File: src/rtl/time_entry_loader_if.sv
// Keypad/start/cancel inputs and BCD digit/load/status outputs of the entry stage.
// Pure wiring, no storage, so it adds no latency.
// No backpressure: every signal is a level or a single-cycle pulse.
interface time_entry_loader_if;
  // Keypad and control side
  logic       key_valid;
  logic [3:0] key_digit;
  logic       start;
  logic       cancel;
  logic       run_done;
  // Counter chain and status side
  logic [3:0] sec_ones;
  logic [3:0] sec_tens;
  logic [3:0] min_ones;
  logic       load_n;
  logic       load_en;
  logic       running;
  logic       entry_error;

  // Drives the keypad and control inputs and observes the entry stage
  modport master (
    output key_valid, key_digit, start, cancel, run_done,
    input  sec_ones, sec_tens, min_ones, load_n, load_en, running, entry_error
  );

  // The entry stage itself
  modport slave (
    input  key_valid, key_digit, start, cancel, run_done,
    output sec_ones, sec_tens, min_ones, load_n, load_en, running, entry_error
  );
endinterface

File: src/rtl/time_entry_loader.sv
// Debounces keypad digits into a 3-digit M:SS entry and issues a 1-cycle parallel load on start.
// Latency: start sampled in ENTRY -> load_n low next cycle -> running high the cycle after.
// No backpressure: keys pressed while running are debounced and dropped, not queued.
module time_entry_loader #(
  parameter int DEBOUNCE_CYCLES = 4,
  parameter int CNT_W           = 8
) (
  input  logic                 i_clock,
  input  logic                 i_clear,
  time_entry_loader_if.slave   io_ctl
);

  typedef enum logic [1:0] {
    ST_IDLE  = 2'd0,
    ST_ENTRY = 2'd1,
    ST_LOAD  = 2'd2,
    ST_RUN   = 2'd3
  } state_t;

  // Value the debounce counter reaches on the last cycle of a qualifying run
  localparam logic [CNT_W-1:0] DB_LAST = CNT_W'(DEBOUNCE_CYCLES - 1);

  state_t     r_state;
  state_t     w_state_nxt;

  logic             r_key_held;
  logic [CNT_W-1:0] r_db_cnt;
  logic             w_accept;
  logic             w_is_digit;

  logic [3:0] r_sec_ones;
  logic [3:0] r_sec_tens;
  logic [3:0] r_min_ones;
  logic       w_shift;
  logic       w_clear_digits;

  logic       r_load_n;
  logic       r_load_en;
  logic       r_running;
  logic       r_entry_error;
  logic       w_error_nxt;

  // Debounce: count consecutive cycles of the level opposite to the held/released state;
  // any cycle at the current level restarts the count.
  always_ff @(posedge i_clock or posedge i_clear) begin
    if (i_clear) begin
      r_key_held <= 1'b0;
      r_db_cnt   <= '0;
    end else if (!r_key_held) begin
      if (io_ctl.key_valid) begin
        if (r_db_cnt == DB_LAST) begin
          r_key_held <= 1'b1;
          r_db_cnt   <= '0;
        end else begin
          r_db_cnt <= r_db_cnt + 1'b1;
        end
      end else begin
        r_db_cnt <= '0;
      end
    end else begin
      if (!io_ctl.key_valid) begin
        if (r_db_cnt == DB_LAST) begin
          r_key_held <= 1'b0;
          r_db_cnt   <= '0;
        end else begin
          r_db_cnt <= r_db_cnt + 1'b1;
        end
      end else begin
        r_db_cnt <= '0;
      end
    end
  end

  // Acceptance is the cycle the press run completes; key_digit is taken from that cycle.
  assign w_accept   = !r_key_held && io_ctl.key_valid && (r_db_cnt == DB_LAST);
  assign w_is_digit = (io_ctl.key_digit <= 4'd9);

  // State register
  always_ff @(posedge i_clock or posedge i_clear) begin
    if (i_clear) begin
      r_state <= ST_IDLE;
    end else begin
      r_state <= w_state_nxt;
    end
  end

  // Next state and digit-control decisions; cancel overrides everything, then
  // run_done (RUN only), then start (ENTRY only), then a debounced digit.
  always_comb begin
    w_state_nxt    = r_state;
    w_shift        = 1'b0;
    w_clear_digits = 1'b0;
    w_error_nxt    = 1'b0;
    if (io_ctl.cancel) begin
      w_state_nxt    = ST_IDLE;
      w_clear_digits = 1'b1;
    end else begin
      case (r_state)
        ST_IDLE: begin
          // start has no meaning before a digit exists
          if (w_accept && w_is_digit) begin
            w_shift     = 1'b1;
            w_state_nxt = ST_ENTRY;
          end
        end
        ST_ENTRY: begin
          if (io_ctl.start) begin
            // A key accepted alongside start is dropped either way
            if (r_sec_tens <= 4'd5) begin
              w_state_nxt = ST_LOAD;
            end else begin
              w_error_nxt = 1'b1;
            end
          end else if (w_accept && w_is_digit) begin
            w_shift = 1'b1;
          end
        end
        ST_LOAD: begin
          w_state_nxt = ST_RUN;
        end
        ST_RUN: begin
          if (io_ctl.run_done) begin
            w_state_nxt    = ST_IDLE;
            w_clear_digits = 1'b1;
          end
        end
        default: begin
          w_state_nxt    = ST_IDLE;
          w_clear_digits = 1'b1;
        end
      endcase
    end
  end

  // Digit shift register: new digit enters at sec_ones, oldest falls out of min_ones.
  // No digit counter is needed because a fourth digit simply pushes the oldest out.
  always_ff @(posedge i_clock or posedge i_clear) begin
    if (i_clear) begin
      r_sec_ones <= 4'd0;
      r_sec_tens <= 4'd0;
      r_min_ones <= 4'd0;
    end else if (w_clear_digits) begin
      r_sec_ones <= 4'd0;
      r_sec_tens <= 4'd0;
      r_min_ones <= 4'd0;
    end else if (w_shift) begin
      r_min_ones <= r_sec_tens;
      r_sec_tens <= r_sec_ones;
      r_sec_ones <= io_ctl.key_digit;
    end
  end

  // Status outputs registered from the next state so they line up with the state they describe
  always_ff @(posedge i_clock or posedge i_clear) begin
    if (i_clear) begin
      r_load_n      <= 1'b1;
      r_load_en     <= 1'b0;
      r_running     <= 1'b0;
      r_entry_error <= 1'b0;
    end else begin
      r_load_n      <= (w_state_nxt != ST_LOAD);
      r_load_en     <= (w_state_nxt == ST_LOAD);
      r_running     <= (w_state_nxt == ST_RUN);
      r_entry_error <= w_error_nxt;
    end
  end

  assign io_ctl.sec_ones    = r_sec_ones;
  assign io_ctl.sec_tens    = r_sec_tens;
  assign io_ctl.min_ones    = r_min_ones;
  assign io_ctl.load_n      = r_load_n;
  assign io_ctl.load_en     = r_load_en;
  assign io_ctl.running     = r_running;
  assign io_ctl.entry_error = r_entry_error;

endmodule

File: src/flat_wrapper.sv
// flat-port wrapper written by rule: the top's interface ports become plain ports
module time_entry_loader_flat 
#(
  parameter int DEBOUNCE_CYCLES = 4,
  parameter int CNT_W           = 8
)
  (i_clock, i_clear, io_ctl_key_valid, io_ctl_key_digit, io_ctl_start, io_ctl_cancel, io_ctl_run_done, io_ctl_sec_ones, io_ctl_sec_tens, io_ctl_min_ones, io_ctl_load_n, io_ctl_load_en, io_ctl_running, io_ctl_entry_error);
  time_entry_loader_if io_ctl_i ();
  input  logic i_clock;
  input  logic i_clear;
  input wire logic [$bits(io_ctl_i.key_valid)-1:0] io_ctl_key_valid;
  input wire logic [$bits(io_ctl_i.key_digit)-1:0] io_ctl_key_digit;
  input wire logic [$bits(io_ctl_i.start)-1:0] io_ctl_start;
  input wire logic [$bits(io_ctl_i.cancel)-1:0] io_ctl_cancel;
  input wire logic [$bits(io_ctl_i.run_done)-1:0] io_ctl_run_done;
  output wire logic [$bits(io_ctl_i.sec_ones)-1:0] io_ctl_sec_ones;
  output wire logic [$bits(io_ctl_i.sec_tens)-1:0] io_ctl_sec_tens;
  output wire logic [$bits(io_ctl_i.min_ones)-1:0] io_ctl_min_ones;
  output wire logic [$bits(io_ctl_i.load_n)-1:0] io_ctl_load_n;
  output wire logic [$bits(io_ctl_i.load_en)-1:0] io_ctl_load_en;
  output wire logic [$bits(io_ctl_i.running)-1:0] io_ctl_running;
  output wire logic [$bits(io_ctl_i.entry_error)-1:0] io_ctl_entry_error;
  assign io_ctl_i.key_valid = io_ctl_key_valid;
  assign io_ctl_i.key_digit = io_ctl_key_digit;
  assign io_ctl_i.start = io_ctl_start;
  assign io_ctl_i.cancel = io_ctl_cancel;
  assign io_ctl_i.run_done = io_ctl_run_done;
  assign io_ctl_sec_ones = io_ctl_i.sec_ones;
  assign io_ctl_sec_tens = io_ctl_i.sec_tens;
  assign io_ctl_min_ones = io_ctl_i.min_ones;
  assign io_ctl_load_n = io_ctl_i.load_n;
  assign io_ctl_load_en = io_ctl_i.load_en;
  assign io_ctl_running = io_ctl_i.running;
  assign io_ctl_entry_error = io_ctl_i.entry_error;
  time_entry_loader #(.DEBOUNCE_CYCLES(DEBOUNCE_CYCLES), .CNT_W(CNT_W)) u_core (.i_clock(i_clock), .i_clear(i_clear), .io_ctl(io_ctl_i));
endmodule
File: config.mk
export PLATFORM = asap7
export DESIGN_NAME = time_entry_loader_flat
export DESIGN_NICKNAME = d
export VERILOG_FILES = /design/src/rtl/time_entry_loader_if.sv /design/src/rtl/time_entry_loader.sv /design/src/flat_wrapper.sv
export SDC_FILE = /design/constraint.sdc
export NUM_CORES = 1
export LEC_CHECK = 0
export BUFFER_PORTS_ARGS = -buffer_cell BUFx2_ASAP7_75t_R
export CORE_UTILIZATION = 40
export CORNER = TC
export CTS_BUF_LIST = BUFx16f_ASAP7_75t_R
export CTS_CLUSTER_DIAMETER = 5
export DETAILED_ROUTE_END_ITERATION = 6
export PLACE_DENSITY_LB_ADDON = 0.08
export SLEW_MARGIN = 20
export SYNTH_ARGS = -nofsm -noshare
export SYNTH_HDL_FRONTEND = slang
export SYNTH_SLANG_ARGS = --single-unit
export TNS_END_PERCENT = 1
File: constraint.sdc
# times in ps, capacitances in fF
create_clock -name i_clock -period 310 [get_ports i_clock]
set_input_delay 31 -clock i_clock [delete_from_list [all_inputs] [get_ports i_clock]]
set_output_delay 31 -clock i_clock [all_outputs]
set_load 5 [all_outputs]
# ---- Word-level counts from Yosys, hierarchy flattened
# Cells that the tools add are included.
dict set report totals {
  out_inout_bits 16
  elab_cells 58
  regBits 27
  inputBits 10
  mem_bits_ro 0
  memories 0
  latch_bits 0
  mem_bits_rw 0
}
dict set report op_classes {
  div_mod_pow 0
  n_reduce_logical 6
  n_lt_le_gt_ge 2
  mux 32
  n_mul 0
  n_shift 0
  bitwise_logic 0
  n_eq_ne 7
  addsub 1
}
# operator count
set op_table {}
lappend op_table {{8-bit 2-to-1 mux} 4}
lappend op_table {{4-bit 2-to-1 mux} 6}
lappend op_table {{1-bit 2-to-1 mux} 15}
lappend op_table {{2-bit 2-to-1 mux} 5}
lappend op_table {{8-bit by 1-bit adder with 8-bit output, second input constant} 1}
lappend op_table {{2-bit equality test, second input constant} 4}
lappend op_table {{8-bit by 2-bit equality test with 1-bit output, second input constant} 1}
lappend op_table {{2-bit one-hot mux with 4 select lines} 1}
lappend op_table {{4-bit by 3-bit less-or-equal comparator with 1-bit output, second input constant} 1}
lappend op_table {{4-bit less-or-equal comparator, second input constant} 1}
lappend op_table {{1-bit logical AND} 3}
lappend op_table {{2-bit by 1-bit equality test with 1-bit output, second input constant} 1}
lappend op_table {{2-bit logical NOT} 1}
lappend op_table {{2-bit inequality test, second input constant} 1}
lappend op_table {{1-bit one-hot mux with 2 select lines} 1}
lappend op_table {{2-bit nonzero test} 1}
lappend op_table {{1-bit logical NOT} 1}

# ---- Longest topological paths before layout
# Gate-level depths: netlist (run 1).
dict set report depth {
  ltp_word 10
  mapped_depth 5
  depth_no_buf 4
}

# ---- Worst setup path after synthesis (run 1)
# OpenSTA, ideal clock, no wires.
dict set report synth_timing {
  path_type {flip-flop to flip-flop}
  start {register u_core.r_db_cnt[5]}
  end {register u_core.r_sec_ones[0] (netlist: u_core.io_ctl.sec_ones[0])}
  synth_period_minus_slack_ps 248.0
  path_stages_with_launch 6
  required_time_ps 281.5
  n_path_buf 1
  t_arrival_ps 219.6
  setup_time_ps 28.5
  slack_ps 62.0
  path_cell_list {DFFASRHQNx1 > AND4x2 > NAND3x2 > OR4x1 > BUFx6f > OAI22x1}
}
dict set report synth_between {
  elab_chain_len 8
}
# item line_no
set synth_rtl {}
lappend synth_rtl {{start: declaration} time_entry_loader.sv:27} ;# logic [CNT_W-1:0] r_db_cnt;
lappend synth_rtl {{start signal: assignment} time_entry_loader.sv:55} ;# r_db_cnt <= r_db_cnt + 1'b1;
lappend synth_rtl {{start signal: assignment} time_entry_loader.sv:66} ;# r_db_cnt <= r_db_cnt + 1'b1;
lappend synth_rtl {{8-bit by 2-bit equality test with 1-bit output (*)} time_entry_loader.sv:75} ;# assign w_accept = !r_key_held && io_ctl.key_valid && (r_db_cnt == DB_LAST);
lappend synth_rtl {{1-bit logical AND (*)} time_entry_loader.sv:75}
lappend synth_rtl {{1-bit logical AND (*)} {time_entry_loader.sv:101, time_entry_loader.sv:114}}
lappend synth_rtl {{1-bit 2-to-1 mux (*)} {time_entry_loader.sv:101, time_entry_loader.sv:114}}
lappend synth_rtl {{1-bit 2-to-1 mux} time_entry_loader.sv:107} ;# if (io_ctl.start) begin
lappend synth_rtl {{1-bit one-hot mux with 2 select lines (*)} time_entry_loader.sv:98} ;# case (r_state)
lappend synth_rtl {{1-bit 2-to-1 mux (*)} time_entry_loader.sv:94} ;# if (io_ctl.cancel) begin
lappend synth_rtl {{2-bit nonzero test (no line) (*)} --}
lappend synth_rtl {{end signal: assignment} time_entry_loader.sv:149} ;# r_sec_ones <= io_ctl.key_digit;
lappend synth_rtl {{end: declaration} time_entry_loader.sv:31} ;# logic [3:0] r_sec_ones;
# Mark *: on every way between the ends. The rest lies on a longest branch, timed or not.
# A chain may end at the register's enable or synchronous reset.

# ---- Worst setup path after layout (run 1)
dict set report layout_timing {
  start {register u_core.r_db_cnt[3]}
  end {register u_core.r_min_ones[2] (netlist: u_core.io_ctl.min_ones[2])}
}
dict set report layout_between {
  elab_chain_len 8
}
# item line_no
set layout_rtl {}
lappend layout_rtl {{8-bit by 2-bit equality test with 1-bit output (*)} time_entry_loader.sv:75}
lappend layout_rtl {{1-bit logical AND (*)} time_entry_loader.sv:75}
lappend layout_rtl {{1-bit logical AND (*)} {time_entry_loader.sv:101, time_entry_loader.sv:114}}
lappend layout_rtl {{1-bit 2-to-1 mux (*)} {time_entry_loader.sv:101, time_entry_loader.sv:114}}
lappend layout_rtl {{1-bit 2-to-1 mux} time_entry_loader.sv:107}
lappend layout_rtl {{1-bit one-hot mux with 2 select lines (*)} time_entry_loader.sv:98}
lappend layout_rtl {{1-bit 2-to-1 mux (*)} time_entry_loader.sv:94}
lappend layout_rtl {{2-bit nonzero test (no line) (*)} --}
lappend layout_rtl {{end signal: assignment} time_entry_loader.sv:147} ;# r_min_ones <= r_sec_tens;
lappend layout_rtl {{end: declaration} time_entry_loader.sv:33} ;# logic [3:0] r_min_ones;
# Marks and branches as above.

==> flow_summary.toml, run 1 <==
[cts]
cts_buffers = 3
clock_sinks = 27
htreeDepth = 1
clk_path_buf_depth = 2
cts-root-buf = "BUFx16f"
hold_buffers = 0
cts_resized = 0
post_cts.repair.setup_buffers = 0
clk_latency_ps = 36
tritoncts = "done"
clk_pin_slew_worst_paths_ps = 12

[drt]
routedWlPerCell_um = 1.33
via_per_inst = 5.42
drt-initial-drc-count = 25
num_vias = 1204
drtPass1Iterations = 2
ant_nets = 0
wl_um = 296
drc_errors = 0

[pwr]
powerDensity_nw_per_um2 = 9940
clkPwrFrac = 0.426
p_leak_nw = 16.5
p_int_uw = 167
p_total_uw = 241
combPwrFrac = 0.222
switching_share = 0.308
peakVddDrop_mv = 3.12
sequentialPowerShare = 0.352
p_sw_uw = 74.2

[sta]
setup_violations = 0
slew_viol_final = 0
hold-worst-slack_ps = 10.2
fin_crit_sh = 0.888
finClkSkew_ps = 1.85
tns_ps = 0
rsz0062_at_grt = "false"
slew_headroom = 0.601
min_period_ps = 275
max_freq_mhz = 3630
worst_slew_pin_slew_ps = 128
final_hold_viol_count = 0
fin_ws_ps = 34.8

[worst_setup_path]
worstPathArrival_ps = 287
worstReg2RegEnd = "u_core.io_ctl.min_ones[2]$_DFFE_PP0P_"
cp-start-kind = "flop"
crit_required_ps = 322
critPathMaxFanout = 12
cp-end-kind = "flop"
ff2ff_path_depth = 4
crit_type = "reg -> reg"
r2r_slack_ps = 35
reg2reg_from = "u_core.r_db_cnt[3]$_DFF_PP0_"

[synthesis]
synth-simple-area-share = 0.180
synth_comb_area_leader = "simple AND/OR/NAND/NOR gates"
synth_xor_area_frac = 0.0255
avgSynthCellArea_um2 = 0.161
synth-seq-cells = 27
syn_area_um2 = 18.9
synth_adder_area_share = 0
syn_inst = 117
yosys_warnings = 1
synth_cell_types = 26
seq_area_frac_synth = 0.543
synth_compound_area_frac = 0.173

[die]
top_level_ports = 26
die_h_um = 8.87
initial_utilization = 0.410
die_w_um = 8.87
rows = 25
core_area_um2 = 45.9
dieArea_um2 = 78.6

[placed_design]
dp_slack_ps = 40.4
dpl.hpwl_um = 239
port-buffer-count = 25
gp_congestion = 0.496

[layout]
multi_input_area_um2 = 7.14
regArea_um2 = 10.2
n_fill_cell = 254
postLayoutCoreUtil = 0.527
area_delta_synth_final_pct = 28.5
layout-drive-gt1-share = 0.256
final_nets = 183
antenna_cells = 0

[global_route]
overflow = 0
track_usage = 0.0490
grt_pass1_vias = 1167
grt_pass1_wl_um = 496
grt_max_degree = 17

[hold_path]
hold_path_class = "in -> reg"
hold_end = "u_core.r_state[1]$_DFF_PP0_"
min_from = "io_ctl_cancel"
hold_path_depth = 2

[status]
outcome = "completed"

[run]
drv_cap = 0
-- critical path, cell delays in order (launching register included) --
cell         delay, ps
DFFASRHQNx1         68
AND4x2              49
NAND3x2             17
OR4x1               86
OAI22x1             29
-- flip-flops by register name, summed over array words and instances (netlist names) --
signal,cells
u_core.io_ctl.load_en,1
u_core.io_ctl.entry_error,1
u_core.io_ctl.sec_tens,4
u_core.io_ctl.load_n,1
u_core.io_ctl.min_ones,4
u_core.r_key_held,1
u_core.io_ctl.sec_ones,4
u_core.r_state,2
u_core.r_db_cnt,8
u_core.io_ctl.running,1
-- cell usage in the layout, fill, tap and decap left out --
cell and instances:
DFFASRHQNx1 27, AND2x2 3, AO21x1 3, OR5x1 1
AND3x1 11, BUFx16f 3, OR4x1 1, NAND3x2 1
OAI21x1 3, BUFx2 25, BUFx6f 1, NAND3x1 1
OR2x4 1, OAI22x1 12, XNOR2x2 1, AND4x1 1
AO31x2 2, OR3x1 2, AOI21x1 2, XOR2x2 2
INVx1 27, OR2x2 1, BUFx3 1, AND5x1 1
NAND2x1 7, NOR2x1 2, AND4x2 1, TIEHIx1 27
OA21x2 2
-- area by class of cell --
class / instances / share of cell area
Multi-Input combinational cell: 61 / 0.295
Sequential cell: 27 / 0.423
Timing Repair Buffer: 27 / 0.0849
Clock inverter: 1 / 0.00181
Tap cell: 50 / 0.0602
Inverter: 26 / 0.0470
Clock buffer: 3 / 0.0397
Tie cell: 27 / 0.0488
-- logic make-up after synthesis --
kind of cell	after synthesis
AO/OA/AOI/OAI	24
XOR/XNOR	3
buffers and inverters	28
flip-flops	27
other	1
AND/OR/NAND/NOR	34
-- power groups by stage --
stage	Clock (mW)	Sequential, mW	Combinational [mW]
floorplan	0	0.0853	0.0460
global placement	0	0.0859	0.0534
detailed placement	0	0.0860	0.0535
CTS	0.104	0.0848	0.0538
global route	0.107	0.0854	0.0562
finish	0.103	0.0847	0.0535
-- Yosys cell counts --
library cell	number	area (µm²)
TIEHIx1	1	0.0437
BUFx6f	2	0.292
AND5x1	1	0.117
NAND2x1	7	0.612
AO31x2	2	0.467
OR3x1	2	0.175
OAI22x1	12	1.75
AND4x2	1	0.117
NAND3x1	1	0.160
OR2x2	1	0.0875
DFFASRHQNx1	27	10.2
AOI21x1	2	0.233
OA21x2	2	0.204
OAI21x1	3	0.350
INVx1	26	1.14
AND2x2	3	0.262
NOR2x1	2	0.175
XOR2x2	2	0.321
AND3x1	11	0.962
XNOR2x2	1	0.160
OR5x1	1	0.117
AO21x1	3	0.262
AND4x1	1	0.102
OR4x1	1	0.102
OR2x4	1	0.117
NAND3x2	1	0.292
-- per-layer routing --
layer | routed length, µm | GRT usage | up-vias
M2 | 113 | 0.100 | 675
M1 | - | - | 468
M7 | 0 | 0 | -
M6 | 0 | 0 | 0
M4 | 16 | 0.0153 | 17
M3 | 150 | 0.102 | 44
M5 | 15 | 0.0216 | 0
-- worst max path at each step --
stage                                 startpoint                               endpoint  slack [ps]  cells past startpoint
finish              u_core.r_db_cnt[3]$_DFF_PP0_  u_core.io_ctl.min_ones[2]$_DFFE_PP0P_          35                      4
global route        u_core.r_db_cnt[3]$_DFF_PP0_  u_core.io_ctl.min_ones[2]$_DFFE_PP0P_          26                      4
CTS                 u_core.r_db_cnt[3]$_DFF_PP0_  u_core.io_ctl.min_ones[2]$_DFFE_PP0P_          34                      4
detailed placement  u_core.r_db_cnt[0]$_DFF_PP0_  u_core.io_ctl.min_ones[2]$_DFFE_PP0P_          40                      4
global placement    u_core.r_db_cnt[3]$_DFF_PP0_  u_core.io_ctl.sec_ones[0]$_DFFE_PP0P_          41                      4
floorplan           u_core.r_db_cnt[5]$_DFF_PP0_  u_core.io_ctl.sec_ones[0]$_DFFE_PP0P_          62                      5
-- stage by stage --
stage | instance area [µm²] | cells
floorplan | 20.0 | 143
global placement | 23.2 | 218
detailed placement | 23.2 | 218
CTS | 24.2 | 222
global route | 24.2 | 222
finish | 24.2 | 222
Note: power is estimated with default switching activity, not from simulation.
==> run 2, diff against run 1 <==
--- a/config.mk
+++ b/config.mk
@@ -5,6 +5,7 @@
 export SDC_FILE = /design/constraint.sdc
 export NUM_CORES = 1
 export LEC_CHECK = 0
+export ABC_AREA = 1
 export BUFFER_PORTS_ARGS = -buffer_cell BUFx2_ASAP7_75t_R
 export CORE_UTILIZATION = 40
 export CORNER = TC
==> run 2 against run 1 <==
Net effect: die area increased by 21%; via count grew 25%; worst setup slack better by 26 ps; global-route usage up 0.14 points; critical endpoint is now u_core.io_ctl.sec_ones[1]$_DFFE_PP0P_; critical path type unchanged; worst hold slack better by 0.30 ps; synthesized area is 28% higher; cell area up 22%.
==> flow_summary.toml, run 2 <==
[die]
die_w_um = 9.76
dieArea_um2 = 95.2
initial_utilization = 0.412
top_level_ports = 26
die_h_um = 9.76
core_area_um2 = 58.4
rows = 28

[synthesis]
synth_top_area_share = 0.425
seq_area_frac_synth = 0.425
synthArstFlopShare = 1.00
synth_top_area_cell = "DFFASRHQNx1"
synth_common_cells = "37 x INVx1, 31 x NAND2x1, 28 x NOR2x1, 27 x DFFASRHQNx1, 15 x OAI21x1"
synth_most_common_cell = "INVx1"
synth_flop_cell = "DFFASRHQNx1"
synth-seq-cells = 27
synth_cell_types = 19
synth.area.top_cells = "DFFASRHQNx1 43%, NAND2x1 11%, NOR2x1 10%"
syn_area_um2 = 24.1
avgSynthCellArea_um2 = 0.129
syn_inst = 186
yosys_warnings = 1

[worst_setup_path]
critPathMaxFanout = 12
cp-start-kind = "flop"
critPathLaunch = "u_core.r_db_cnt[1]$_DFF_PP0_"
worstPathArrival_ps = 269
crit_type = "reg -> reg"
crit_required_ps = 329
cp_slowest_cell = "DFFASRHQNx1"
slowest_delay_ps = 69
cp_cell_sequence = "NOR2x1 -> NAND2x1 -> NOR3x1 -> AOI21x1 -> BUFx3 -> NAND2x1 -> NAND2x2"
cp-end-kind = "flop"
cpMostUsedCell = "NAND2x1"
reg2reg_from = "u_core.r_db_cnt[1]$_DFF_PP0_"

[sta]
fin_ws_ps = 60.5
tns_ps = 0
fin_crit_sh = 0.805
max_freq_mhz = 4010
worst_slew_pin_slew_ps = 98.8
setup_violations = 0
min_period_ps = 249
finClkSkew_ps = 2.36
hold-worst-slack_ps = 10.5
slew_headroom = 0.691
final_hold_viol_count = 0
rsz0062_at_grt = "false"
slew_viol_final = 0

[layout]
final_common_cell = "INVx1"
largest_register_ffs = 8
fin_cells = 296
regMostFlops = "u_core.r_db_cnt"
final_cell_mix = "38 x INVx1, 31 x NAND2x1, 28 x NOR2x1, 27 x DFFASRHQNx1, 27 x TIEHIx1"
antenna_cells = 0
area_delta_synth_final_pct = 22.6
layout-drive-gt1-share = 0.233
regArea_um2 = 10.2
postLayoutCoreUtil = 0.505
multi_input_area_um2 = 11.5
n_fill_cell = 353
design_area_um2 = 29.5
final_nets = 251

[cts]
post_cts.repair.setup_buffers = 0
clock_sinks = 27
clk_latency_ps = 38
hold_buffers = 0
clk_pin_slew_worst_paths_ps = 12
htreeDepth = 1
cts_resized = 0
cts_buffers = 3
tritoncts = "done"
cts-root-buf = "BUFx16f"
clk_path_buf_depth = 2

[run]
drv_cap = 0

[placed_design]
dpl.hpwl_um = 285
gp_congestion = 0.531
placed_area_um2 = 28.5
place_inst = 292
dp_slack_ps = 60.7
port-buffer-count = 25

[drt]
num_vias = 1506
ant_nets = 0
drtPass1Iterations = 2
routedWlPerCell_um = 1.20
drc_errors = 0
wl_um = 355
via_per_inst = 5.09
drt-initial-drc-count = 19

[hold_path]
hold_path_class = "in -> reg"
min_from = "io_ctl_cancel"

[pwr]
p_total_uw = 282
powerDensity_nw_per_um2 = 9550
p_leak_nw = 21.1
peakVddDrop_mv = 2.63

[global_route]
grt_pass1_wl_um = 623
grt_pass1_vias = 1423
grt_max_degree = 25
overflow = 0
track_usage = 0.0504

[status]
outcome = "completed"
==> run 2: cell count changes after synthesis, moves of 2 or more <==
cell,previous run,this run
NOR2x1,2,28
NAND2x1,7,31
OAI21x1,3,15
OAI22x1,12,0
INVx1,26,37
NAND2x2,0,10
AND2x2,3,9
AND3x1,11,6
AO21x1,3,8
AND2x4,0,2
AO31x2,2,0
NOR3x1,0,2
OA21x2,2,0
OR3x1,2,0
==> run 2: worst paths after layout <==
| kind | endpoint | slack, ps | cells after the start |
|---|---|---|---|
| max | u_core.io_ctl.sec_ones[1]$_DFFE_PP0P_ | 61 | 7 |
| min | u_core.r_state[0]$_DFF_PP0_ | 11 | 2 |
| max reg2reg | u_core.io_ctl.sec_ones[1]$_DFFE_PP0P_ | 61 | 7 |
| min reg2reg | u_core.io_ctl.min_ones[1]$_DFFE_PP0P_ | 72 | 3 |
| max in group asynchronous | u_core.r_state[0]$_DFF_PP0_ | 216 | 3 |
| min in group asynchronous | u_core.r_state[1]$_DFF_PP0_ | 14 | 2 |
==> run 2: final cells by class <==
cell class	count	share of cell area
flip-flops and latches	27	0.347
tie cells	27	0.0400
multi-input cells	115	0.391
repair buffers	29	0.0756
well taps	56	0.0553
clock inverters	1	0.00148
inverters	38	0.0568
clock buffers	3	0.0326
==> run 2: kinds of logic after synthesis <==
kind of cell           after synthesis  share of synthesized area
AND/OR/NAND/NOR                     88                      0.355
buffers and inverters               43                     0.0933
flip-flops                          27                      0.425
AO/OA/AOI/OAI                       25                      0.111
XOR/XNOR                             2                     0.0133
other                                1                    0.00182
==> run 2: critical path: cells and delay by family (launching register included) <==
family / cells / cell delay [ps]
AND/OR/NAND/NOR: 5 / 107
flip-flops: 1 / 69
buffers and inverters: 1 / 37
AO/OA/AOI/OAI: 1 / 14
==> run 2: layer usage <==
metal	GRT usage	up-vias	wire, µm
M4	0.0131	20	11
M2	0.113	821	149
M6	0	0	0
M7	0	-	0
M3	0.0974	38	174
M5	0.0229	0	19
M1	-	627	-
==> run 2: report_power, final <==
part           internal, mW  total, mW  switching [mW]  leakage (nW)
clock                0.0678      0.104          0.0361          1.56
combinational        0.0314     0.0859          0.0545          15.5
sequential           0.0823     0.0920         0.00975          4.06
==> run 3, diff against run 2 <==
--- a/config.mk
+++ b/config.mk
@@ -5,7 +5,7 @@
 export SDC_FILE = /design/constraint.sdc
 export NUM_CORES = 1
 export LEC_CHECK = 0
-export ABC_AREA = 1
+export ABC_AREA = 0
 export BUFFER_PORTS_ARGS = -buffer_cell BUFx2_ASAP7_75t_R
 export CORE_UTILIZATION = 40
 export CORNER = TC
==> constraint.sdc (replaced) <==
# times in ps, capacitances in fF
create_clock -name i_clock -period 220 [get_ports i_clock]
set_input_delay 22 -clock i_clock [delete_from_list [all_inputs] [get_ports i_clock]]
set_output_delay 22 -clock i_clock [all_outputs]
set_load 5 [all_outputs]
==> run 3 against run 2 <==
Net effect: the run now ends with setup timing unresolved; die area fell by 17%; global-route usage grew 0.54 points; final cell count down 17%; sequential power increased by 24%; worst hold slack lost 10 ps; maximum frequency grew 5.8%; count of clock-buffer cells in the layout unchanged; largest power group unchanged; routed wire length down 7.3%.
==> flow_summary.toml, run 3 (synthesized netlist as in run 1, its figures left out) <==
[status]
outcome = "finished, violations left"
violations = "setup timing"

[layout]
regArea_um2 = 10.2
n_fill_cell = 285
largest_register_ffs = 8
postLayoutCoreUtil = 0.575
layout-drive-gt1-share = 0.354
regMostFlops = "u_core.r_db_cnt"
final_nets = 206
final_cell_mix = "27 x DFFASRHQNx1, 27 x TIEHIx1, 25 x INVx1, 25 x BUFx2, 23 x BUFx3"
area_delta_synth_final_pct = 40.1
antenna_cells = 0
multi_input_area_um2 = 7.20
fin_cells = 245

[die]
die_w_um = 8.87
rows = 25
core_area_um2 = 45.9
die_h_um = 8.87
initial_utilization = 0.410
dieArea_um2 = 78.6
top_level_ports = 26

[sta]
rsz0062_at_grt = "true"
slew_viol_final = 0
fin_ws_ps = -15.8
slew_headroom = 0.734
min_period_ps = 236
setup_violations = 14
finClkSkew_ps = 2.65
final_hold_viol_count = 0
max_freq_mhz = 4240
worst_slew_pin_slew_ps = 85.3
fin_crit_sh = 1.07

[placed_design]
dpl.hpwl_um = 277
port-buffer-count = 25
place_inst = 238
dp_slack_ps = -18.0
gp_congestion = 0.514

[cts]
clock_sinks = 27
cts_buffers = 3
cts-root-buf = "BUFx16f"
htreeDepth = 1
hold_buffers = 0
clk_path_buf_depth = 2
clk_pin_slew_worst_paths_ps = 13
clk_latency_ps = 38
tritoncts = "done"

[pwr]
combPwrFrac = 0.293
p_int_uw = 258
p_sw_uw = 116
powerDensity_nw_per_um2 = 14200
p_leak_nw = 20.9
sequentialPowerShare = 0.304
peakVddDrop_mv = 4.49
clkPwrFrac = 0.402
p_total_uw = 374
switching_share = 0.310

[global_route]
overflow = 0
grt_pass1_wl_um = 558
track_usage = 0.0558
grt_pass1_vias = 1298
grt_max_degree = 17

[run]
drv_cap = 0

[drt]
drt-initial-drc-count = 10
drc_errors = 0
via_per_inst = 5.27
drtPass1Iterations = 2
num_vias = 1291
wl_um = 329
ant_nets = 0
routedWlPerCell_um = 1.34

[hold_path]
hold_path_class = "in -> reg"

[worst_setup_path]
crit_type = "reg -> reg"
critPathMaxFanout = 4
worstPathArrival_ps = 256
cp-end-kind = "flop"
cp-start-kind = "flop"
crit_required_ps = 240
==> run 3: cell count changes in the layout (fill, tap and decap cells not counted), moves of 12 or more <==
cell | before | now
NAND2x1 | 31 | 7
OAI22x1 | 0 | 12
INVx1 | 38 | 25
NOR2x1 | 28 | 2
BUFx3 | 3 | 23
OAI21x1 | 15 | 3
==> run 3: per-layer routing <==
metal / wire length [µm] / GRT usage / up-vias
M7: 0 / 0 / -
M6: 0 / 0 / 0
M5: 13 / 0.0221 / 0
M4: 18 / 0.0143 / 14
M3: 176 / 0.121 / 40
M2: 121 / 0.113 / 723
M1: - / - / 514
==> run 3: path summary, 6_finish.rpt <==
kind	slack (ps)	startpoint	depth (start not counted)	end
max	-16	u_core.r_db_cnt[3]$_DFF_PP0_	4	u_core.r_db_cnt[7]$_DFF_PP0_
min	0.08	io_ctl_cancel	2	u_core.r_state[1]$_DFF_PP0_
max reg2reg	-16	u_core.r_db_cnt[3]$_DFF_PP0_	4	u_core.r_db_cnt[7]$_DFF_PP0_
min reg2reg	57	u_core.io_ctl.min_ones[0]$_DFFE_PP0P_	1	u_core.io_ctl.min_ones[0]$_DFFE_PP0P_
max in group asynchronous	152	i_clear	3	u_core.r_db_cnt[6]$_DFF_PP0_
min in group asynchronous	2	i_clear	2	u_core.io_ctl.sec_ones[0]$_DFFE_PP0P_
==> run 3: cell type report <==
class,instances,area share
sequential,27,0.388
timing repair buffer,50,0.156
tie,27,0.0447
clock buffer,3,0.0364
multi-input combinational,61,0.273
inverter,26,0.0436
clock inverter,1,0.00331
tap,50,0.0552
==> run 3: metrics by stage <==
step / hold WS [ps] / TNS (ps) / cell area [µm²]
final: 0.0769 / -132 / 26.4
after global routing: 0.173 / -206 / 26.4
after CTS: 0.467 / -114 / 26.4
after detailed placement: 42.2 / -165 / 25.0
after global placement: 40.9 / -140 / 25.0
after floorplan: 16.6 / -273 / 20.0
==> run 3: power by group through the flow <==
stage	Combinational [mW]	Clock (mW)	Sequential (mW)
floorplan	0.0649	0	0.120
global placement	0.0933	0	0.118
detailed placement	0.0942	0	0.118
CTS	0.110	0.151	0.114
global route	0.115	0.155	0.115
finish	0.110	0.150	0.114
==> run 3: critical path, stage by stage (launching register included) <==
cell         delay, ps
DFFASRHQNx1         66
OR5x1               61
OR3x1               38
XOR2x2              34
AND2x2              19
==> run 3: what timing repair did <==
action,in CTS,in global routing
gates resized for setup,1,0
pin swaps,4,2
endpoints found under the setup margin,14,18
setup buffers,3,0
